### src/rtl/pixel_scanner_pkg.sv
// Shared ray-pipeline types: coordinate widths, frame defaults and scanner states.
// generate_ray and pixel_scanner both import this so coordinate widths stay in step.
package pixel_scanner_pkg;

  localparam int PIXEL_WIDTH       = 800;
  localparam int PIXEL_HEIGHT      = 600;
  localparam int SAMPLES_PER_PIXEL = 4;
  localparam int COORD_W           = 10;
  localparam int SAMPLE_W          = 8;

  typedef logic [COORD_W-1:0]  coord_t;
  typedef logic [SAMPLE_W-1:0] sample_t;

  // Per-beat ray request handed to generate_ray.
  typedef struct packed {
    coord_t  x;
    coord_t  y;
    sample_t sample;
  } ray_req_t;

  typedef enum logic [1:0] {
    IDLE = 2'd0,
    SCAN = 2'd1,
    DONE = 2'd2
  } scan_state_t;

endpackage

### src/rtl/pixel_scanner_wrap_counter.sv
// Up-counter that wraps from MAX back to 0; at_max_o feeds the next stage's enable.
module wrap_counter #(
  parameter int WIDTH = 10,
  parameter int MAX   = 0
) (
  input  logic             clk_i,
  input  logic             rst_ni,
  input  logic             en_i,
  input  logic             clr_i,
  output logic [WIDTH-1:0] count_o,
  output logic             at_max_o
);

  localparam logic [WIDTH-1:0] MaxVal = WIDTH'(MAX);

  logic [WIDTH-1:0] count_q, count_d;

  assign at_max_o = (count_q == MaxVal);
  assign count_o  = count_q;

  always_comb begin
    count_d = count_q;
    if (clr_i) begin
      count_d = '0;
    end else if (en_i) begin
      count_d = at_max_o ? '0 : count_q + WIDTH'(1);
    end
  end

  always_ff @(posedge clk_i or negedge rst_ni) begin
    if (!rst_ni) begin
      count_q <= '0;
    end else begin
      count_q <= count_d;
    end
  end

endmodule

### src/rtl/pixel_scanner.sv
// Raster-order pixel coordinate source: every pixel issued SAMPLES_PER_PIXEL times,
// frozen by stall, with frame first/last/done flags for the accumulator.
//
// state | meaning
// IDLE  | waiting for start, outputs idle
// SCAN  | issuing beats, one per unstalled cycle
// DONE  | one-cycle frame_done pulse, then back to IDLE
module pixel_scanner #(
  parameter int PIXEL_WIDTH       = pixel_scanner_pkg::PIXEL_WIDTH,
  parameter int PIXEL_HEIGHT      = pixel_scanner_pkg::PIXEL_HEIGHT,
  parameter int SAMPLES_PER_PIXEL = pixel_scanner_pkg::SAMPLES_PER_PIXEL
) (
  input  logic                                 clk_i,
  input  logic                                 rst_ni,
  input  logic                                 start_i,
  input  logic                                 stall_i,
  output logic [pixel_scanner_pkg::COORD_W-1:0]  pixel_x_o,
  output logic [pixel_scanner_pkg::COORD_W-1:0]  pixel_y_o,
  output logic [pixel_scanner_pkg::SAMPLE_W-1:0] sample_idx_o,
  output logic                                 pixel_valid_o,
  output logic                                 frame_first_o,
  output logic                                 frame_last_o,
  output logic                                 frame_done_o,
  output logic                                 busy_o
);

  import pixel_scanner_pkg::*;

  scan_state_t state_q, state_d;

  logic                accept;
  logic                cnt_clr;
  logic                s_max, x_max, y_max;
  logic                last_beat;
  logic [SAMPLE_W-1:0] s_cnt;
  logic [COORD_W-1:0]  x_cnt, y_cnt;

  assign accept    = (state_q == SCAN) && !stall_i;
  assign cnt_clr   = (state_q != SCAN);
  assign last_beat = s_max && x_max && y_max;

  // Carry chain: sample -> x -> y. The last beat wraps all three back to zero.
  wrap_counter #(.WIDTH(SAMPLE_W), .MAX(SAMPLES_PER_PIXEL - 1)) u_sample (
    .clk_i    (clk_i),
    .rst_ni   (rst_ni),
    .en_i     (accept),
    .clr_i    (cnt_clr),
    .count_o  (s_cnt),
    .at_max_o (s_max)
  );

  wrap_counter #(.WIDTH(COORD_W), .MAX(PIXEL_WIDTH - 1)) u_x (
    .clk_i    (clk_i),
    .rst_ni   (rst_ni),
    .en_i     (accept && s_max),
    .clr_i    (cnt_clr),
    .count_o  (x_cnt),
    .at_max_o (x_max)
  );

  wrap_counter #(.WIDTH(COORD_W), .MAX(PIXEL_HEIGHT - 1)) u_y (
    .clk_i    (clk_i),
    .rst_ni   (rst_ni),
    .en_i     (accept && s_max && x_max),
    .clr_i    (cnt_clr),
    .count_o  (y_cnt),
    .at_max_o (y_max)
  );

  always_ff @(posedge clk_i or negedge rst_ni) begin
    if (!rst_ni) begin
      state_q <= IDLE;
    end else begin
      state_q <= state_d;
    end
  end

  always_comb begin
    state_d       = state_q;
    pixel_valid_o = 1'b0;
    frame_first_o = 1'b0;
    frame_last_o  = 1'b0;
    frame_done_o  = 1'b0;
    busy_o        = 1'b0;
    unique case (state_q)
      IDLE: begin
        if (start_i) state_d = SCAN;
      end
      SCAN: begin
        pixel_valid_o = 1'b1;
        busy_o        = 1'b1;
        frame_first_o = (s_cnt == '0) && (x_cnt == '0) && (y_cnt == '0);
        frame_last_o  = last_beat;
        if (accept && last_beat) state_d = DONE;
      end
      DONE: begin
        frame_done_o = 1'b1;
        busy_o       = 1'b1;
        state_d      = IDLE;
      end
      default: state_d = IDLE;
    endcase
  end

  assign pixel_x_o    = x_cnt;
  assign pixel_y_o    = y_cnt;
  assign sample_idx_o = s_cnt;

endmodule
### config.mk
export PLATFORM = ihp-sg13g2
export DESIGN_NAME = pixel_scanner
export DESIGN_NICKNAME = d
export VERILOG_FILES = /design/src/rtl/pixel_scanner_pkg.sv /design/src/rtl/pixel_scanner_wrap_counter.sv /design/src/rtl/pixel_scanner.sv
export SDC_FILE = /design/constraint.sdc
export NUM_CORES = 1
export LEC_CHECK = 0
export BUFFER_PORTS_ARGS = -buffer_cell sg13g2_buf_2
export CAP_MARGIN = 10
export CORE_ASPECT_RATIO = 2
export CORE_MARGIN = 18
export CORE_UTILIZATION = 25
export CTS_CLUSTER_SIZE = 8
export DETAILED_ROUTE_END_ITERATION = 6
export GPL_ROUTABILITY_DRIVEN = 0
export GPL_TIMING_DRIVEN = 0
export PLACE_DENSITY_LB_ADDON = 0.12
export SETUP_SLACK_MARGIN = 0.02
export SKIP_CTS_REPAIR_TIMING = 1
export SKIP_LAST_GASP = 1
export SLEW_MARGIN = 20
export SYNTH_ARGS = -nofsm -noshare
export SYNTH_HDL_FRONTEND = slang
export SYNTH_SLANG_ARGS = --single-unit
### constraint.sdc
create_clock -name clk_i -period 1.6 [get_ports clk_i]
set_clock_uncertainty 0.05 [all_clocks]
set_input_delay 0.08 -clock clk_i [delete_from_list [all_inputs] [get_ports clk_i]]
set_output_delay 0.08 -clock clk_i [all_outputs]
set_load 0.1 [all_outputs]
==> out/results.ini, run 1 <==
[global_route]
grt_pass1_wl_um=10500
antenna_found_initial=0
grt-ovfl-total=0
gr-usage-all-layers_pct=4.84
grt_max_degree=9
grt_pass1_vias=1416

[run_status]
status=finished clean

[timing]
min_period_over_period_pct=94.2
drv_fanout=0
maxSlewHeadroom_pct=88.2
slew_violations=0
worst_slack_ns=0.0933
finalHoldViolCount=0
worstMarginPinSlew_ns=0.296
fmax_mhz=664
rsz0062_at_grt=true
fin_hold_ws_ns=0.0101
finalCriticalPeriod_ns=1.51
tns_ns=0
setup-violations-final=0

[layout]
fin_nets=229
final_layout_size_suffix_gt1_share_pct=35.2
seq_area_sq_mm=0.00152
n_antenna_cell=0
syn2layout_area_growth_pct=24.4
nFillCells=791
fin_area_sq_mm=0.00361
multi_input_area_sq_mm=0.00138

[cts]
clock_sinks=30
h-tree-depth=3
clk_latency_ns=0.17
clk_transition_reported_paths_ns=0.03
clock_path_buffers=2
cts_root_buffer=buf_8
cts_buffers=9
cts_tree=done

[floorplan]
ios=37
start_util_pct=25.3
die_area_sq_mm=0.0211
die_width_um=112
die_y_um=188
tapcell.inserted=0
core_sq_mm=0.0115
rows=40

[power]
total_power_mw=2.33
p_leak_nw=504
p_per_area_mw_per_mm2=645
irDropWorstVdd_mv=8.31

[synth]
seq_area_frac_synth_pct=50.7
synth_seq_cells=30
yosys.area.top_type_share_pct=50.7
yosysUniqueCellTypes=24
synth_nets=173
netlist_instances=169
synth_most_common_cell=dfrbpq_1
yosys.area.top_type=dfrbpq_1
synth_flop_cell=dfrbpq_1
syn-cell-area_sq_mm=0.00290
synthTopCellsByArea=dfrbpq_1 (51%), nor2_1 (6.5%), xnor2_1 (6.5%)
yosys_warnings=1
netlist_top_cells_count=dfrbpq_1 (30), nor2_1 (26), xnor2_1 (13)
avgSynthCellArea_sq_um=17.2

[setup_path]
arrival_ns=1.51
cp-start-kind=flop
crit_chain=or4_1, or4_1, buf_4, buf_2, nor4_1, xnor2_1, nor2_1
critPathMaxStageDelay_ns=0.27
critical_path.max_fanout=8
crit_top_cell=or4_1
critPathKind=flop to flop
slowest_stage=or4_1
r2r_start=u_sample.count_o[5]
rr_worst_depth=7
cp.required_ns=1.60
r2r_setup_slack_ns=0.09
rr_endpoint=u_y.count_o[8]
end_kind=flop

[hold_path]
hp-class=input pin to flop
hold-path-cell-count=2
hp-start=stall_i
hold_end=state_q[1]

[drt]
vias_per_cell=6.02
wl_metal4_um=142
ant_nets=0
drtIter0Drc=75
wl_metal2_um=4180
wl_metal3_um=2450
wirelength_um=6770
drtPass1Iterations=4
vias=1366
drc=0
wl_per_cell_um=29.8

[place]
post-place-ws_ns=0.0695
placed_area_sq_mm=0.00337
portBuffers=36
hpwl_um=5300

[flow_run]
maxCapViolations=0

==> cells in the final DEF (no fill, tap or decap) <==
cell	count
buf_2	37
nor2_1	26
dfrbpq_2	25
buf_1	14
xnor2_1	13
nand4_1	10
nor4_1	10
xor2_1	10
nand3_1	9
buf_8	9
nand2_1	8
inv_1	7
nor3_1	7
or4_1	5
a21oi_1	5
dfrbpq_1	5
nor4_2	4
and2_1	3
o21ai_1	3
nor2b_1	3
nor3_2	2
and4_1	2
nand3b_1	2
and3_1	2
nand2b_1	2
nand2_2	1
inv_4	1
or2_1	1
buf_4	1
==> state kept, by name, indices dropped and copies added (netlist names) <==
register	count
u_x.count_o	10
u_sample.count_o	8
u_y.count_o	10
state_q	2
==> cell type report <==
cell class	count	share of cell area (%)
Buffer	5	1.21
Clock buffer	11	6.28
Clock inverter	2	0.302
Inverter	6	1.06
Multi-Input combinational cell	128	38.3
Sequential cell	30	42.0
Timing Repair Buffer	45	10.9
==> through the flow <==
step	utilization (%)	cells
after global routing	31.5	227
after CTS	31.4	227
after floorplan	-	169
after global placement	28.8	205
final	31.5	227
after detailed placement	29.4	214
==> metal layers <==
layer / up-vias / global-route usage [%] / share of wire (%)
Metal1: 738 / - / -
Metal2: 609 / 14.1 / 62
Metal3: 19 / 6.17 / 36
Metal4: 0 / 0 / 2.1
Metal5: - / 0 / 0
==> where the power goes <==
part / switching, mW / total [mW] / internal (mW)
Sequential: 0.0820 / 1.21 / 1.13
Clock: 0.228 / 0.658 / 0.429
Combinational: 0.346 / 0.460 / 0.114
Total: 0.656 / 2.33 / 1.67
==> cells by family (layout without fill, tap and decap cells) <==
kind of cell / after synthesis / after routing / share of synthesized area [%]
AND/OR/NAND/NOR: 97 / 97 / 32.7
buffers and inverters: 11 / 69 / 2.63
flip-flops: 30 / 30 / 50.7
XOR/XNOR: 23 / 23 / 11.5
AO/OA/AOI/OAI: 8 / 8 / 2.50
==> critical path: cells and delay by family (launching register included) <==
kind                      cells  cell delay, ns
DFF                           1            0.20
buffers and inverters         2            0.21
xor gates and xnor gates      1            0.15
and+or+nand+nor               4            0.78
==> worst max path at each step <==
stage,startpoint,to,slack (ns),cells after the start
after CTS,u_sample.count_o[5],u_y.count_o[0],0.06,7
after global placement,u_sample.count_o[5],u_x.count_o[7],0.09,5
after global routing,u_sample.count_o[5],u_y.count_o[0],-0.0007,7
after floorplan,u_y.count_o[1],state_q[1],-0.28,4
after detailed placement,u_sample.count_o[5],u_y.count_o[0],0.07,7
final,u_sample.count_o[5],u_y.count_o[8],0.09,7
(Power assumes the default switching activity.)
==> run 2, diff against run 1 <==
CELL_PAD_IN_SITES_DETAIL_PLACEMENT = 0   (was default)
CELL_PAD_IN_SITES_GLOBAL_PLACEMENT = 1   (was default)
GPL_TIMING_DRIVEN = default   (was 0)
==> out/results.ini, run 2 (synthesis results as in run 1) <==
[timing]
drv_fanout=0  ; unchanged
maxSlewHeadroom_pct=87.0  ; -1.2 points
finalCriticalPeriod_ns=1.46  ; -0.0471 ns
worstMarginPinSlew_ns=0.326  ; +0.0309 ns
slew_violations=0  ; unchanged
min_period_over_period_pct=91.2  ; -2.9 points
setup-violations-final=0  ; unchanged
rsz0062_at_grt=false
tns_ns=0  ; unchanged
finalHoldViolCount=0  ; unchanged
fin_hold_ws_ns=0.0111  ; +0.00102 ns
worst_slack_ns=0.140  ; +0.0471 ns
fmax_mhz=685  ; +3.2%

[setup_path]
r2r_start=u_sample.count_o[5]
cp-start-kind=flop
r2r_setup_slack_ns=0.17  ; +0.08 ns
rr_endpoint=u_y.count_o[7]
arrival_ns=1.33  ; -0.18 ns
critical_path.max_fanout=7  ; -1
critPathKind=flop to primary output
end_kind=primary output
crit_end=frame_last_o
rr_worst_depth=6  ; -1
cp.required_ns=1.47  ; -0.13 ns
cp-startpoint=u_x.count_o[5]

[floorplan]
die_width_um=112  ; unchanged
die_y_um=188  ; unchanged
die_area_sq_mm=0.0211  ; unchanged
core_sq_mm=0.0115  ; unchanged
start_util_pct=25.3  ; unchanged
rows=40  ; unchanged
tapcell.inserted=0  ; unchanged
ios=37  ; unchanged

[cts]
h-tree-depth=3  ; unchanged
clock_path_buffers=2  ; unchanged
cts_root_buffer=buf_8
clock_sinks=30  ; unchanged
cts_tree=done
clk_latency_ns=0.17  ; about the same
clk_transition_reported_paths_ns=0.03  ; about the same
cts_buffers=9  ; unchanged

[drt]
ant_nets=0  ; unchanged
drc=0  ; unchanged
wirelength_um=6790  ; +0.40%
vias_per_cell=6.10  ; +1.3%
vias=1372  ; +0.44%
drtIter0Drc=60  ; -20%
drtPass1Iterations=4  ; unchanged
wl_per_cell_um=30.2  ; +1.3%

[place]
post-place-ws_ns=0.178  ; +0.109 ns
dp_cells=212  ; -0.93%
hpwl_um=5320  ; +0.32%
portBuffers=36  ; unchanged
placed_area_sq_mm=0.00335  ; -0.59%

[global_route]
antenna_found_initial=0  ; unchanged
gr-usage-all-layers_pct=4.78  ; -0.063 points
grt_max_degree=9  ; unchanged
grt-ovfl-total=0  ; unchanged
grt_pass1_vias=1435  ; +1.3%
grt_pass1_wl_um=10500  ; -0.34%

[layout]
fin_nets=227  ; -0.87%
layout_common_cells=buf_2 (37), nor2_1 (26), dfrbpq_2 (25)
final_core_util_pct=31.3  ; -0.22 points
stdcell_count=225  ; -0.88%
fin_area_sq_mm=0.00358  ; -0.70%
syn2layout_area_growth_pct=23.5
mostFrequentLayoutCell=buf_2
n_antenna_cell=0  ; unchanged
final_layout_size_suffix_gt1_share_pct=34.7  ; -0.58 points

[power]
p_per_area_mw_per_mm2=648  ; +0.55%
p_leak_nw=503  ; -0.11%
irDropWorstVdd_mv=4.81  ; -42%
total_power_mw=2.32  ; -0.16%

[flow_run]
maxCapViolations=0  ; unchanged

[run_status]
status=finished clean

[hold_path]
hp-class=input pin to flop
hold-path-cell-count=2  ; unchanged

[run 2: critical path, cell delays in order (launching register included)]
cell and delay [ns]:
dfrbpq_2 0.22, nor3_2 0.19, nand3_1 0.11, buf_1 0.16, nor4_2 0.20, buf_2 0.26
[run 2: where the power goes]
group	total [mW]	switching (mW)	internal, mW
sequential	1.21	0.0828	1.13
clock	0.655	0.225	0.429
combinational	0.458	0.348	0.110
[run 2: how the worst min path moves through the flow]
stage	start	end
after floorplan	stall_i	state_q[1]
after global placement	stall_i	state_q[1]
after detailed placement	stall_i	state_q[1]
after CTS	stall_i	state_q[1]
after global routing	stall_i	state_q[1]
final	stall_i	state_q[1]
[run 2: routing by layer]
layer / global-route usage [%] / wire, um
Metal2: 14.1 / 4320
Metal3: 5.89 / 2440
Metal4: 0 / 35
Metal5: 0 / 0
[run 2: cell type report]
type,count,area [sq um]
fill,797,7880
sequential,30,1520
multi-input combinational,128,1380
timing repair buffer,48,415
clock buffer,11,227
inverter,6,38.1
clock inverter,2,10.9
==> run 3, diff against run 2 <==
SYNTH_HIERARCHICAL = 1   (was default)
==> out/results.ini, run 3 <==
[floorplan]
start_util_pct=25.2  ; -0.052 points
die_width_um=114  ; +1.6%
tapcell.inserted=0  ; unchanged
die_y_um=192  ; +2.0%
die_area_sq_mm=0.0219  ; +3.6%
core_sq_mm=0.0121  ; +5.1%
ios=37  ; unchanged
rows=41  ; +2.5%

[synth]
synth_flop_cell=dfrbpq_1
synthTopCellsByArea=dfrbpq_1 (48%), nor2_1 (6.0%), xor2_1 (5.2%)
seq_area_frac_synth_pct=48.3  ; -2.4 points
yosys_warnings=6  ; +5
syn-cell-area_sq_mm=0.00304  ; +4.9%
synth_most_common_cell=dfrbpq_1
yosys.area.top_type=dfrbpq_1
yosysUniqueCellTypes=35  ; +46%
netlist_instances=184  ; +8.9%
synth_seq_cells=30  ; unchanged
netlist_top_cells_count=dfrbpq_1 (30), nor2_1 (25), nand2_1 (14), nand3_1 (14), xor2_1 (11)
avgSynthCellArea_sq_um=16.5  ; -3.7%
yosys.area.top_type_share_pct=48.3  ; -2.4 points
synth_nets=188  ; +8.7%

[setup_path]
arrival_ns=1.47  ; +0.14 ns
rr_worst_depth=8  ; +2
r2r_setup_slack_ns=0.13  ; -0.04 ns
critical_path.max_fanout=5  ; -2
r2r_start=u_sample/count_o[6]
end_kind=flop
cp.required_ns=1.60  ; +0.13 ns
rr_endpoint=u_y/count_o[5]
cp-start-kind=flop
critPathKind=flop to flop

[place]
hpwl_um=6020  ; +13%
portBuffers=36  ; unchanged
dp_cells=246  ; +16%

[cts]
cts_root_buffer=buf_8
clock_path_buffers=2  ; unchanged
clk_latency_ns=0.17  ; about the same
h-tree-depth=3  ; unchanged
cts_buffers=9  ; unchanged
cts_tree=done
clk_transition_reported_paths_ns=0.03  ; about the same
clock_sinks=30  ; unchanged

[layout]
fin_nets=261  ; +15%
final_layout_size_suffix_gt1_share_pct=30.2  ; -4.5 points
nFillCells=855  ; +7.3%
n_antenna_cell=0  ; unchanged
stdcell_count=262  ; +16%
layout_common_cells=buf_2 (37), buf_1 (36), nor2_1 (24)
mostFrequentLayoutCell=buf_2
syn2layout_area_growth_pct=25.8
final_core_util_pct=31.8  ; +0.52 points

[timing]
slew_violations=0  ; unchanged
finalCriticalPeriod_ns=1.47  ; +0.0113 ns
setup-violations-final=0  ; unchanged
fmax_mhz=680  ; -0.77%
finalHoldViolCount=0  ; unchanged
worstMarginPinSlew_ns=0.254  ; -0.0724 ns
fin_hold_ws_ns=0.0101  ; -0.000982 ns
maxSlewHeadroom_pct=89.9  ; +2.9 points
rsz0062_at_grt=false
min_period_over_period_pct=91.9  ; +0.71 points
drv_fanout=0  ; unchanged

[global_route]
gr-usage-all-layers_pct=5.06  ; +0.28 points
antenna_found_initial=0  ; unchanged
grt-ovfl-total=0  ; unchanged
grt_pass1_vias=1560  ; +8.7%
grt_max_degree=9  ; unchanged
grt_pass1_wl_um=11300  ; +7.2%

[hold_path]
hp-start=stall_i
hold-path-cell-count=2  ; unchanged
hp-class=input pin to flop
hold_end=state_q[1]

[power]
swShare_pct=32.0  ; +3.8 points
switchingPower_mw=0.850  ; +30%
power.share.clock_pct=25.8  ; -2.4 points
p_per_area_mw_per_mm2=693  ; +6.9%
irDropWorstVdd_mv=6.31  ; +31%
p_leak_nw=521  ; +3.5%
intPower_mw=1.80  ; +8.1%
seq_power_share_pct=46.2  ; -5.9 points
comb_power_share_pct=28.0  ; +8.3 points

[drt]
drc=0  ; unchanged
drtPass1Iterations=4  ; unchanged
ant_nets=0  ; unchanged
vias_per_cell=5.83  ; -4.4%
drtIter0Drc=85  ; +42%
wirelength_um=7570  ; +11%
wl_per_cell_um=28.9  ; -4.3%
vias=1527  ; +11%

[flow_run]
maxCapViolations=0  ; unchanged

[run_status]
status=finished clean

-- run 3: changes by cell type after synthesis, sizes merged, moves of 3 or more --
cell | previous run | this run
nor4 | 14 | 10
or4 | 5 | 1
nor2b | 3 | 8
nand2 | 9 | 14
xnor2 | 13 | 5
a21oi | 5 | 11
nand4 | 10 | 7
nand3 | 9 | 14
-- run 3: critical path, cell delays in order, from the launching register on --
cell and delay (ns):
dfrbpq_2 0.20, or4_1 0.21, nor4_2 0.13, buf_1 0.11, and3_1 0.13, and4_1 0.23
nand3_1 0.12, xor2_1 0.12, nor2_1 0.05
-- run 3: cell type report --
cell class	instances	area (sq um)	area share [%]
inverters	6	34.5	0.900
flip-flops and latches	30	1500	39.3
clock inverters	2	10.9	0.284
multi-input cells	142	1470	38.4
clock buffers	14	249	6.49
repair buffers	68	561	14.6
-- run 3: kinds of logic after synthesis --
family	after synthesis	synth area share, %
muxes	2	1.19
buffers and inverters	12	3.88
DFF	30	48.3
and+or+nand+nor	107	33.5
xor gates and xnor gates	16	7.63
AOI/OAI and AO/OA	17	5.48
-- run 3: layer usage --
| metal | wire, um | track usage [%] | part of all wire, % | vias to the layer above |
|---|---|---|---|---|
| Metal4 | 32 | 0 | 0.42 | 0 |
| Metal1 | - | - | - | 825 |
| Metal3 | 2730 | 6.68 | 36 | 9 |
| Metal2 | 4810 | 14.3 | 63 | 693 |
| Metal5 | 0 | 0 | 0 | - |
-- run 3: how the worst max path moves through the flow --
stage,from,end
2_1_floorplan,u_sample/count_o[4],u_y/count_o[5]
3_3_place_gp,u_x/count_o[3],u_y/count_o[2]
3_5_place_dp,u_x/count_o[3],u_y/count_o[2]
4_1_cts,u_sample/count_o[6],u_y/count_o[2]
5_1_grt,u_sample/count_o[6],u_x/count_o[4]
6_report,u_sample/count_o[6],u_y/count_o[5]
-- run 3: power by group through the flow --
stage / sequential (mW) / combinational (mW) / clock (mW)
after global routing: 1.24 / 0.789 / 0.741
after detailed placement: 1.24 / 0.750 / 0
after floorplan: 1.63 / 0.155 / 0
after global placement: 1.24 / 0.746 / 0
after CTS: 1.23 / 0.752 / 0.703
final: 1.23 / 0.744 / 0.684
-- run 3: metrics by stage --
step,setup TNS [ns],worst slack (ns),power (mW),area [sq um]
detailed placement,0,0.0854,1.99,3560
floorplan,-0.0108,-0.0108,1.78,3080
finish,0,0.129,2.65,3830
CTS,0,0.0767,2.68,3820
global route,0,0.0225,2.77,3830
global placement,0,0.120,1.98,3560
